File: src/rtl/mem_arbiter.sv
// Three-way arbiter (reprogram, DMA, CPU) in front of the single memory port.
// One transaction at a time: IDLE -> BUSY -> DONE, fixed priority with a DMA burst cap.
module mem_arbiter #(
   parameter int unsigned DMA_BURST = 4
) (
   input  logic        clk,
   input  logic        rstn,
   input  logic        rpg_mode,
   input  logic [31:0] rq_addr  [3],
   input  logic [31:0] rq_wdata [3],
   input  logic [1:0]  rq_width [3],
   input  logic        rq_read  [3],
   input  logic        rq_write [3],
   output logic [31:0] rq_rdata [3],
   output logic        rq_ok    [3],
   output logic [31:0] mem_addr,
   output logic [31:0] mem_wdata,
   output logic [1:0]  mem_width,
   output logic        mem_read,
   output logic        mem_write,
   input  logic [31:0] mem_rdata,
   input  logic        mem_ok
);

   typedef enum logic [1:0] {
      IDLE,
      BUSY,
      DONE
   } state_t;

   localparam logic [3:0] BURST_MAX = 4'(DMA_BURST);

   state_t     state;
   state_t     state_next;
   logic [2:0] active;
   logic       grant;
   logic [1:0] win;
   logic [1:0] owner;
   logic [3:0] burst_cnt;
   logic       burst_full;
   logic       finish;

   always_comb begin
      active[0] = rq_read[0] | rq_write[0];
      active[1] = (rq_read[1] | rq_write[1]) & ~rpg_mode;
      active[2] = (rq_read[2] | rq_write[2]) & ~rpg_mode;
   end

   assign burst_full = (burst_cnt == BURST_MAX);
   assign grant      = (state == IDLE) && (active != 3'b000);
   assign finish     = (state == BUSY) && mem_ok;

   // DMA yields to a waiting CPU once it has used up its burst allowance.
   always_comb begin
      win = 2'd0;
      if (active[0]) begin
         win = 2'd0;
      end else if (active[1] && !(active[2] && burst_full)) begin
         win = 2'd1;
      end else if (active[2]) begin
         win = 2'd2;
      end
   end

   always_comb begin
      state_next = state;
      case (state)
         IDLE:    if (grant) state_next = BUSY;
         BUSY:    if (mem_ok) state_next = DONE;
         DONE:    state_next = IDLE;
         default: state_next = IDLE;
      endcase
   end

   always_ff @(posedge clk or negedge rstn) begin
      if (!rstn) begin
         state <= IDLE;
      end else begin
         state <= state_next;
      end
   end

   always_ff @(posedge clk or negedge rstn) begin
      if (!rstn) begin
         mem_addr  <= '0;
         mem_wdata <= '0;
         mem_width <= '0;
         mem_read  <= 1'b0;
         mem_write <= 1'b0;
         owner     <= '0;
         burst_cnt <= '0;
      end else if (grant) begin
         mem_addr  <= rq_addr[win];
         mem_wdata <= rq_wdata[win];
         mem_width <= rq_width[win];
         mem_read  <= rq_read[win] & ~rq_write[win];
         mem_write <= rq_write[win];
         owner     <= win;
         if (win == 2'd1 && active[2]) begin
            if (!burst_full) burst_cnt <= burst_cnt + 4'd1;
         end else if (win == 2'd2 || !active[2]) begin
            burst_cnt <= '0;
         end
      end else if (finish) begin
         mem_read  <= 1'b0;
         mem_write <= 1'b0;
      end
   end

   always_ff @(posedge clk or negedge rstn) begin
      if (!rstn) begin
         for (int unsigned i = 0; i < 3; i++) begin
            rq_rdata[i] <= '0;
            rq_ok[i]    <= 1'b0;
         end
      end else begin
         for (int unsigned i = 0; i < 3; i++) begin
            rq_ok[i] <= finish && (owner == 2'(i));
            if (finish && (owner == 2'(i))) rq_rdata[i] <= mem_rdata;
         end
      end
   end

endmodule

File: config.mk
export PLATFORM = ihp-sg13g2
export DESIGN_NAME = mem_arbiter
export DESIGN_NICKNAME = d
export VERILOG_FILES = /design/src/rtl/mem_arbiter.sv
export SDC_FILE = /design/constraint.sdc
export NUM_CORES = 1
export LEC_CHECK = 0
export BUFFER_PORTS_ARGS = -buffer_cell sg13g2_buf_4
export CAP_MARGIN = 20
export CORE_ASPECT_RATIO = 2
export CORE_MARGIN = 20
export CORE_UTILIZATION = 53
export CTS_BUF_LIST = sg13g2_buf_16
export DETAILED_ROUTE_END_ITERATION = 6
export PLACE_DENSITY = 0.95
export SETUP_SLACK_MARGIN = 0.5
export SYNTH_ARGS = -nofsm -noshare
export SYNTH_HDL_FRONTEND = slang
export SYNTH_SLANG_ARGS = --single-unit
File: constraint.sdc
create_clock -name clk -period 1.7 [get_ports clk]
set_input_delay 0 -clock clk [delete_from_list [all_inputs] [get_ports clk]]
set_output_delay 0 -clock clk [all_outputs]
set_load 0.005 [all_outputs]
==> flow_metrics.py, run 1 <==
metrics = {
    "run_status": {
        "outcome": "aborted with a tool error",
        "stop_stage": "global routing",
        "error_message": "[ERROR DPL-0038] Utilization greater than 100%, impossible to legalize",
    },
    "clock_tree": {
        "cts_made_buffers": 49,
        "cts_root_buf": "buf_16",
        "clockBufferDepth": 3,
        "cts_sinks": 175,
        "htree_levels": 5,
    },
    "yosys": {
        "synth_top_area_share_pct": 57.43,
        "yosys-top-cells-area": "dfrbpq_1 (57%), o21ai_1 (12%), mux2_1 (12%)",
        "synth_ff_type": "dfrbpq_1",
        "synth.most_common_cell": "o21ai_1",
        "ys_ff_latch": 175,
        "yosysTopAreaCell": "dfrbpq_1",
        "syn_area_per_cell_um2": 20.39,
        "syn_inst": 732,
        "synth_warnings": 1,
        "synth_nets": 972,
        "synthTopCellsByCount": "o21ai_1 (204), dfrbpq_1 (175), mux2_1 (97)",
        "syn_area_um2": 14930,
        "synth_seq_area_share_pct": 57.43,
        "synthDistinctLibCells": 29,
    },
    "placement": {
        "dp_slack_ns": 0.1465,
        "dp_hpwl_um": 36140,
        "gp_congestion": 0.6489,
        "port_buffers": 406,
        "detailed_place.area_um2": 20910,
    },
    "global_route": {
        "grt_max_degree": 17,
    },
    "floorplanning": {
        "initial_utilization_pct": 53.95,
        "io_pins": 407,
        "fp.dieW_um": 158.7,
        "rows": 62,
        "die_h_um": 277.4,
    },
    "sta": {
        "worst_endpoint": "mem_wdata[1]$_DFFE_PN0P_/D",
        "endpoint_type": "register input",
    },
}
## logic make-up after synthesis
kind of cell           share of synthesized area [%]
AND/OR/NAND/NOR                                6.198
flip-flops                                     57.43
buffers and inverters                          6.077
AO/OA/AOI/OAI                                  18.51
multiplexers                                   11.79
## what timing repair did
action | 4_1_cts
endpoints found under the hold margin | 166
endpoints found under the setup margin | 153
resized for setup | 44
pin swaps | 7
setup buffers | 9
hold buffers | 217
## stage by stage
step / hold slack [ns] / instances
4_1_cts: 0.0008109 / 1486
3_5_place_dp: 0.1814 / 1196
3_3_place_gp: 0.1616 / 1194
2_1_floorplan: 0.08101 / 732
==> inputs of run 2 (changes only) <==
==> config.mk (replaced) <==
export PLATFORM = ihp-sg13g2
export DESIGN_NAME = mem_arbiter
export DESIGN_NICKNAME = d
export VERILOG_FILES = /design/src/rtl/mem_arbiter.sv
export SDC_FILE = /design/constraint.sdc
export NUM_CORES = 1
export LEC_CHECK = 0
export BUFFER_PORTS_ARGS = -buffer_cell sg13g2_buf_4
export CAP_MARGIN = 20
export CORE_MARGIN = 20
export CORE_UTILIZATION = 40
export DETAILED_ROUTE_END_ITERATION = 6
export PLACE_DENSITY_LB_ADDON = 0.15
export SYNTH_ARGS = -nofsm -noshare
export SYNTH_HDL_FRONTEND = slang
export SYNTH_SLANG_ARGS = --single-unit
==> run 2 against run 1 <==
  * The flow now finishes, with violations (max-fanout violations)
  * Synthesized area unchanged
  * Synthesized cell count unchanged
==> flow_metrics.py, run 2 <==
metrics = {
    "run_status": {
        "outcome": "finished with violations",
        "violations": "max-fanout violations",
    },
    "route": {
        "viasPerCell": 5.810,
        "dr_wl_metal3_um": 22210,
        "vias": 8686,
        "metal2_length_um": 26250,
        "route.metal4.wl_um": 2416,
        "first_pass_iters": 5,
        "finalWirelength_um": 50870,
        "ant_nets": 0,
        "route.detailed.drc": 0,
        "wl_per_cell_um": 34.03,
        "first_iter_violations": 534,
    },
    "worst_setup_path": {
        "worst-setup-path-type": "reg -> reg",
        "max_stage_delay_ns": 0.41,
        "critPathRequiredTime_ns": 1.94,
        "cp-end-kind": "flop",
        "crit_path_frequent_cell": "o21ai_1",
        "arrival_ns": 1.88,
        "path_max_fanout": 7,
        "slowest_stage": "dlygate4sd3_1",
        "crit_chain": "nor2b_2, a221oi_1, or3_1, buf_8, buf_4, o21ai_1, dlygate4sd3_1, o21ai_1",
        "startpoint_type": "flop",
    },
    "power_and_ir_drop": {
        "p_clk_share_pct": 22.6,
        "p_comb_share_pct": 30.0,
        "internal_power_uw": 14290,
        "switching_share_pct": 23.08,
        "leakagePower_uw": 0.9653,
        "seqPwrFrac_pct": 47.4,
        "ir_drop_uv": 28670,
        "finalPower_uw": 18580,
        "power_switching_uw": 4288,
        "cellPowerDensity_nw_per_um2": 705.3,
    },
    "global_route": {
        "track_usage_pct": 11.99,
        "grt_pass1_vias": 9281,
        "grt_pass1_wl_um": 73350,
        "grt_antenna_before_repair": 0,
        "grt_max_degree": 17,
        "gr-total-overflow": 0,
    },
    "placement": {
        "gp_congestion": 0.6408,
        "port_buffers": 406,
        "dp_hpwl_um": 35960,
    },
    "yosys": {
        "synth_ff_type": "dfrbpq_1",
        "syn_area_per_cell_um2": 20.39,
        "synth_nets": 972,
        "syn_inst": 732,
        "syn_area_um2": 14930,
        "yosys-top-cells-area": "dfrbpq_1 (57%), o21ai_1 (12%), mux2_1 (12%)",
        "synth.most_common_cell": "o21ai_1",
        "synthDistinctLibCells": 29,
        "synth_warnings": 1,
        "synth_seq_area_share_pct": 57.43,
        "synth_top_area_share_pct": 57.43,
        "synthTopCellsByCount": "o21ai_1 (204), dfrbpq_1 (175), mux2_1 (97)",
        "yosysTopAreaCell": "dfrbpq_1",
        "ys_ff_latch": 175,
    },
    "sta": {
        "finClkSkew_ns": 0.01045,
        "worst_pin_slew_ns": 0.2609,
        "fmax_mhz": 607.9,
        "relSlewSlack_pct": 89.59,
        "period_minus_slack_ns": 1.645,
        "slew_viol_final": 0,
        "setup_viol": 0,
        "drv_fanout": 1,
        "final-hold-violation-count": 0,
        "fin_hold_ws_ns": 0.03600,
        "finalCritPeriodShare_pct": 96.76,
    },
    "layout": {
        "diodes": 0,
        "final_common_cell": "buf_4",
        "area_growth_pct": 76.49,
        "final_cell_mix": "buf_4 (410), dlygate4sd3_1 (229), o21ai_1 (204)",
        "largest_reg_flops": 96,
        "layout-drive-gt1-share_pct": 32.44,
        "top_regs": "rq_rdata (96), mem_addr (32), mem_wdata (32)",
        "largest-register": "rq_rdata",
        "utilization_pct": 72.25,
        "fin_nets": 1722,
    },
    "job": {
        "cap_violations": 0,
    },
    "clock_tree": {
        "cts_root_buf": "buf_8",
        "cts_sinks": 175,
        "cts_made_buffers": 49,
        "htree_levels": 5,
        "tritoncts": "done",
        "clk_latency_ns": 0.37,
        "clockBufferDepth": 3,
        "clk_pin_slew_worst_paths_ns": 0.03,
    },
    "floorplanning": {
        "nWellTaps": 0,
        "die_h_um": 233.2,
        "die_area_um2": 54380,
        "io_pins": 407,
        "initial_utilization_pct": 40.94,
        "fp.dieW_um": 233.2,
        "core_area_um2": 36470,
        "rows": 50,
    },
    "hold_path": {
        "hold_path_class": "in -> async",
    },
}
## run 2: cell counts after synthesis
Identical to the previous run, type by type.
## run 2: power groups by stage
stage | logic (uW) | clock network [uW] | registers (uW)
6_report | 5570 | 4210 | 8810
5_1_grt | 5960 | 4420 | 8950
4_1_cts | 5500 | 4220 | 8810
3_5_place_dp | 4990 | 0 | 8830
3_3_place_gp | 4970 | 0 | 8790
2_1_floorplan | 1810 | 0 | 8680
## run 2: stage by stage
step	cells	setup TNS [ns]	setup WS, ns	area [um2]
finish	1495	0	0.05510	26350
global route	1495	-0.04164	-0.02249	26350
CTS	1485	0	0.009210	26230
detailed placement	1191	0	0.2378	20890
global placement	1191	0	0.3242	20890
floorplan	732	0	0.5956	14930
## run 2: area by class of cell
class	instances	area, um2
Clock inverter	15	81.65
Inverter	5	27.22
Sequential cell	175	8577
Timing Repair Buffer	763	10700
Clock buffer	49	1504
Fill cell	1401	10120
Multi-Input combinational cell	488	5458
## run 2: cell families (layout without fill, tap and decap cells)
logic type,after synthesis,after routing,synth area share [%]
buf+inv,69,832,6.077
flops,175,175,57.43
mux,97,97,11.79
simple gates,114,114,6.198
compound gates,277,277,18.51
## run 2: layer usage
metal / part of all wire, % / up-vias / GRT usage [%]
Metal5: 0 / - / 0
Metal4: 4.7 / 0 / 1.044
Metal3: 44 / 294 / 18.56
Metal2: 52 / 4133 / 29.66
Metal1: - / 4259 / -
## run 2: worst max-delay path: cells and delay by family, from the launching register on
family          cells  cell delay, ns
compound gates      3            0.39
buf+inv             3            0.63
flops               1            0.20
simple gates        2            0.29
## run 2: worst paths after layout
path | end | cells past startpoint | slack (ns) | start
setup / recovery | mem_addr[7] | 8 | 0.06 | burst_cnt[2]
hold / removal | mem_addr[12] | 2 | 0.04 | rstn
setup reg to reg | mem_addr[7] | 8 | 0.06 | burst_cnt[2]
hold reg to reg | mem_addr[31] | 2 | 0.28 | mem_addr[31]
max in group asynchronous | rq_rdata[85] | 4 | 1.20 | rstn
min in group clk | burst_cnt[3] | 5 | 0.04 | rq_read[1]
## run 2: what timing repair did
| item | in CTS | in global routing |
|---|---|---|
| hold buffers | 230 | 2 |
| setup endpoints to repair | 0 | 23 |
| gates resized for setup | 0 | 11 |
| endpoints found under the hold margin | 171 | 2 |
| setup buffers | 0 | 10 |
Power figures use the tool's default switching activity.
==> inputs of run 3 (changes only) <==
--- a/config.mk
+++ b/config.mk
@@ -8,7 +8,7 @@
 export BUFFER_PORTS_ARGS = -buffer_cell sg13g2_buf_4
 export CAP_MARGIN = 20
 export CORE_MARGIN = 20
-export CORE_UTILIZATION = 40
+export CORE_UTILIZATION = 50
 export DETAILED_ROUTE_END_ITERATION = 6
 export PLACE_DENSITY_LB_ADDON = 0.15
 export SYNTH_ARGS = -nofsm -noshare
==> run 3 against run 2 <==
  * The flow still finishes with violations (max-fanout violations)
  * Sequential cell count is the same
  * Highest routed layer is now Metal5
  * Clock power grew 4%
  * Global-route usage grew 5.7 points
  * Wire length grew 25%
  * Critical endpoint is now mem_addr[2]
  * First-iteration DRC count grew 85%
  * Final area shrank 0.26%
  * Fmax shrank 2.7%
  * Critical path type unchanged
  * Critical path depth shrank 1
  * Power grew 4.0%
==> flow_metrics.py, run 3 (synthesis results as in run 2) <==
metrics = {
    "clock_tree": {
        "cts_made_buffers": 49,
        "htree_levels": 5,
        "clk_pin_slew_worst_paths_ns": 0.03,
        "tritoncts": "done",
        "clk_latency_ns": 0.37,
        "cts_sinks": 175,
        "clockBufferDepth": 3,
        "cts_root_buf": "buf_8",
    },
    "route": {
        "wl_per_cell_um": 42.59,
        "ant_nets": 0,
        "viasPerCell": 6.824,
        "first_pass_iters": 5,
        "first_iter_violations": 987,
        "route.detailed.drc": 0,
        "finalWirelength_um": 63550,
        "vias": 10180,
    },
    "worst_setup_path": {
        "path_max_fanout": 8,
        "startpoint_type": "flop",
        "worst-setup-path-type": "reg -> reg",
        "max_stage_delay_ns": 0.41,
        "crit_path_frequent_cell": "o21ai_1",
        "cp-end-kind": "flop",
        "crit_chain": "nor2b_2, a221oi_1, or3_2, buf_8, o21ai_1, o21ai_1, dlygate4sd3_1",
        "arrival_ns": 1.94,
        "slowest_stage": "dlygate4sd3_1",
        "critPathRequiredTime_ns": 1.95,
    },
    "layout": {
        "largest_reg_flops": 96,
        "area_growth_pct": 76.03,
        "final_common_cell": "buf_4",
        "fillers": 635,
        "multi_input_area_um2": 5461,
        "layoutNonFillerInstCount": 1492,
        "top_regs": "rq_rdata (96), mem_addr (32), mem_wdata (32)",
        "diodes": 0,
        "regArea_um2": 8573,
        "layout-drive-gt1-share_pct": 32.17,
        "utilization_pct": 89.66,
        "fin_area_um2": 26280,
        "final_cell_mix": "buf_4 (406), dlygate4sd3_1 (231), o21ai_1 (204)",
        "largest-register": "rq_rdata",
        "fin_nets": 1719,
    },
    "global_route": {
        "grt_antenna_before_repair": 0,
        "grt_max_degree": 17,
        "gr-total-overflow": 0,
        "grt_pass1_wl_um": 86930,
        "track_usage_pct": 17.65,
        "grt_pass1_vias": 9955,
    },
    "placement": {
        "port_buffers": 406,
        "gp_congestion": 0.6382,
        "dp_hpwl_um": 34950,
        "place_inst": 1191,
        "detailed_place.area_um2": 20850,
        "dp_slack_ns": 0.1941,
    },
    "sta": {
        "slew_viol_final": 0,
        "worst_pin_slew_ns": 0.2971,
        "fin_hold_ws_ns": 0.04336,
        "finClkSkew_ns": 0.006290,
        "layout_setup_ws_ns": 0.009575,
        "final-hold-violation-count": 0,
        "finalCritPeriodShare_pct": 99.44,
        "setup_viol": 0,
        "relSlewSlack_pct": 88.15,
        "drv_fanout": 1,
        "fmax_mhz": 591.6,
        "period_minus_slack_ns": 1.690,
    },
    "floorplanning": {
        "die_h_um": 212.8,
        "nWellTaps": 0,
        "fp.dieW_um": 212.8,
        "initial_utilization_pct": 50.93,
        "die_area_um2": 45280,
        "io_pins": 407,
        "core_area_um2": 29310,
        "rows": 45,
    },
    "run_status": {
        "outcome": "finished with violations",
        "violations": "max-fanout violations",
    },
    "hold_path": {
        "hold_path_class": "in -> reg",
    },
    "power_and_ir_drop": {
        "leakagePower_uw": 0.5653,
        "ir_drop_uv": 17810,
        "cellPowerDensity_nw_per_um2": 735.5,
    },
    "job": {
        "cap_violations": 0,
    },
}
run 3: cell count changes in the layout (fill, tap and decap cells not counted), sizes merged:
cell | before | now
buf | 582 | 578
dlygate4sd2 | 1 | 0
dlygate4sd3 | 229 | 231
run 3: worst paths after layout:
kind                         startpoint            to  slack (ns)  depth (start not counted)
setup reg to reg           burst_cnt[2]   mem_addr[2]        0.01                          7
min in group asynchronous          rstn  mem_addr[18]        0.24                          2
setup / recovery           burst_cnt[2]   mem_addr[2]        0.01                          7
hold reg to reg            mem_wdata[9]  mem_wdata[9]        0.29                          2
max in group asynchronous          rstn  rq_rdata[74]        0.80                          5
hold / removal               rq_read[0]  burst_cnt[0]        0.04                          5
run 3: what timing repair did:
| item | CTS | global route |
|---|---|---|
| setup endpoints to repair | 0 | 46 |
| setup buffers | 0 | 6 |
| hold endpoints to repair | 176 | 0 |
| hold buffers | 231 | 0 |
| resized for setup | 0 | 8 |
run 3: final cells by class:
type	instances	area share (%)
Timing Repair Buffer	760	40.46
Sequential cell	175	32.62
Multi-Input combinational cell	488	20.78
Clock buffer	49	5.724
Clock inverter	15	0.3107
Inverter	5	0.1036
run 3: per-stage QoR:
stage	setup TNS (ns)	total power [uW]
floorplan	0	10490
global placement	0	13690
detailed placement	0	13800
CTS	0	18510
global route	-0.1791	19920
finish	0	19330
run 3: routing by layer:
layer   wire length, um  up-vias  part of all wire, %  track usage (%)
Metal5              361        -                 0.57           0.1466
Metal4             8514       38                   13            4.340
Metal3            24860      913                   39            24.07
Metal2            29810     4977                   47            45.01
Metal1                -     4253                    -                -
run 3: power by group:
part	internal [uW]	switching [uW]	total, uW
Sequential	8120	882	9000
Clock	2820	1540	4360
Combinational	3330	2640	5970
run 3: worst max-delay path, delay by kind of cell, from the launching register on:
kind | cells | cell delay (ns)
buf+inv | 2 | 0.52
flops | 1 | 0.24
compound gates | 3 | 0.42
simple gates | 2 | 0.39
==> inputs of run 4 (changes only) <==
--- a/config.mk
+++ b/config.mk
@@ -11,6 +11,7 @@
 export CORE_UTILIZATION = 50
 export DETAILED_ROUTE_END_ITERATION = 6
 export PLACE_DENSITY_LB_ADDON = 0.15
+export REMOVE_ABC_BUFFERS = 1
 export SYNTH_ARGS = -nofsm -noshare
 export SYNTH_HDL_FRONTEND = slang
 export SYNTH_SLANG_ARGS = --single-unit
==> run 4 against run 3 <==
  * The flow finishes with violations (max-fanout violations, negative setup slack)
  * Sequential power about the same
  * Sequential cell count unchanged
  * First-iteration DRC count up 16%
  * Power down 0.47%
  * Clock-buffer cell count unchanged
  * Setup slack worse by 0.057 ns
  * Critical path type unchanged
  * Largest cell class unchanged
==> flow_metrics.py, run 4 (synthesis results as in run 2) <==
metrics = {
    "global_route": {
        "grt_pass1_wl_um": 85700,
        "grt_antenna_before_repair": 0,
        "gr-total-overflow": 0,
        "grt_pass1_vias": 10030,
        "track_usage_pct": 17.26,
        "grt_max_degree": 17,
    },
    "layout": {
        "final_cell_mix": "buf_4 (409), dlygate4sd3_1 (230), o21ai_1 (204)",
        "regArea_um2": 8577,
        "diodes": 0,
        "fin_nets": 1729,
        "area_growth_pct": 76.71,
        "final_common_cell": "buf_4",
        "largest_reg_flops": 96,
        "utilization_pct": 90.00,
        "multi_input_area_um2": 5454,
        "top_regs": "rq_rdata (96), mem_addr (32), mem_wdata (32)",
        "largest-register": "rq_rdata",
        "fillers": 618,
        "layout-drive-gt1-share_pct": 32.36,
    },
    "sta": {
        "drv_fanout": 1,
        "fmax_mhz": 572.2,
        "layout_setup_ws_ns": -0.04762,
        "worst_pin_slew_ns": 0.2688,
        "finalCritPeriodShare_pct": 102.8,
        "slew_viol_final": 0,
        "final-hold-violation-count": 0,
        "fin_hold_ws_ns": 0.1182,
        "finClkSkew_ns": 0.01505,
        "setup_viol": 7,
        "period_minus_slack_ns": 1.748,
        "relSlewSlack_pct": 89.28,
    },
    "worst_setup_path": {
        "worst-setup-path-type": "reg -> reg",
        "cp-end-kind": "flop",
        "critPathRequiredTime_ns": 1.96,
        "r2r_start": "burst_cnt[2]",
        "arrival_ns": 2.00,
        "startpoint_type": "flop",
        "path_max_fanout": 7,
        "r2r_cells": 8,
        "rr_endpoint": "mem_addr[21]",
        "reg2reg_slack_ns": -0.05,
    },
    "hold_path": {
        "hold-path-endpoint": "burst_cnt[1]",
        "holdPathStages": 5,
        "hold_start": "rq_read[1]",
        "hold_path_class": "in -> reg",
    },
    "floorplanning": {
        "nWellTaps": 0,
        "initial_utilization_pct": 50.93,
        "io_pins": 407,
        "die_h_um": 212.8,
        "rows": 45,
        "core_area_um2": 29310,
        "die_area_um2": 45280,
        "fp.dieW_um": 212.8,
    },
    "route": {
        "viasPerCell": 6.798,
        "finalWirelength_um": 63790,
        "first_iter_violations": 1147,
        "route.detailed.drc": 0,
        "vias": 10210,
        "ant_nets": 0,
        "first_pass_iters": 5,
        "wl_per_cell_um": 42.47,
    },
    "run_status": {
        "violations": "max-fanout violations, negative setup slack",
        "outcome": "finished with violations",
    },
    "clock_tree": {
        "clk_latency_ns": 0.38,
        "cts_made_buffers": 49,
        "cts_root_buf": "buf_8",
        "clk_pin_slew_worst_paths_ns": 0.03,
        "clockBufferDepth": 3,
        "tritoncts": "done",
        "htree_levels": 5,
        "cts_sinks": 175,
    },
    "power_and_ir_drop": {
        "cellPowerDensity_nw_per_um2": 729.3,
        "leakagePower_uw": 0.5612,
        "switching_share_pct": 25.76,
        "p_comb_share_pct": 31.0,
        "power_switching_uw": 4955,
        "seqPwrFrac_pct": 46.8,
        "ir_drop_uv": 10880,
        "internal_power_uw": 14280,
        "p_clk_share_pct": 22.2,
    },
    "placement": {
        "gp_congestion": 0.6446,
        "port_buffers": 406,
        "dp_hpwl_um": 35520,
        "dp_slack_ns": 0.1727,
    },
    "job": {
        "cap_violations": 0,
    },
}
## run 4: metal layers
layer	track usage [%]	vias up	wire [um]
Metal2	42.18	4991	28970
Metal4	2.890	34	7274
Metal3	26.11	922	27100
Metal1	-	4263	-
Metal5	0.04631	-	445
## run 4: worst max-delay path, stage by stage (launching register included)
cell           delay [ns]
dfrbpq_2             0.22
nor2b_2              0.15
a221oi_1             0.12
or3_2                0.26
buf_1                0.10
buf_4                0.10
o21ai_1              0.16
o21ai_1              0.10
dlygate4sd3_1        0.40
## run 4: final cells by class
type / instances / share of cell area (%)
clock inverter: 15 / 0.3095
multi-input combinational: 488 / 20.67
clock buffer: 49 / 5.702
inverter: 5 / 0.1032
sequential: 175 / 32.51
timing repair buffer: 770 / 40.70
## run 4: through the flow
stage | total power [uW] | setup TNS (ns) | instances | area [um2]
after global routing | 19810 | -0.4391 | 1502 | 26380
after detailed placement | 13820 | 0 | 1195 | 20910
after floorplan | 10580 | -192.35 | 668 | 14050
after CTS | 18480 | 0 | 1489 | 26250
final | 19240 | -0.1455 | 1502 | 26380
after global placement | 13680 | 0 | 1195 | 20910
## run 4: power by group through the flow
stage | Sequential [uW] | Clock (uW) | Combinational [uW]
floorplan | 8680 | 0 | 1900
global placement | 8810 | 0 | 4870
detailed placement | 8850 | 0 | 4960
CTS | 8860 | 4160 | 5460
global route | 9110 | 4440 | 6260
finish | 9000 | 4260 | 5970
## run 4: worst max-delay path by stage
stage,endpoint,cells after the start,start,slack [ns]
floorplan,burst_cnt[3],4,state[0],-2.08
global placement,mem_wdata[14],7,burst_cnt[0],0.28
detailed placement,mem_wdata[14],7,burst_cnt[2],0.17
CTS,mem_addr[6],7,burst_cnt[2],0.01
global route,mem_wdata[19],8,burst_cnt[2],-0.1
finish,mem_addr[21],8,burst_cnt[2],-0.05
## run 4: timing repair
item / 4_1_cts / 5_1_grt
setup buffers: 0 / 13
hold endpoints to repair: 175 / 0
hold buffers: 230 / 0
gates resized for setup: 0 / 8
setup endpoints to repair: 0 / 51
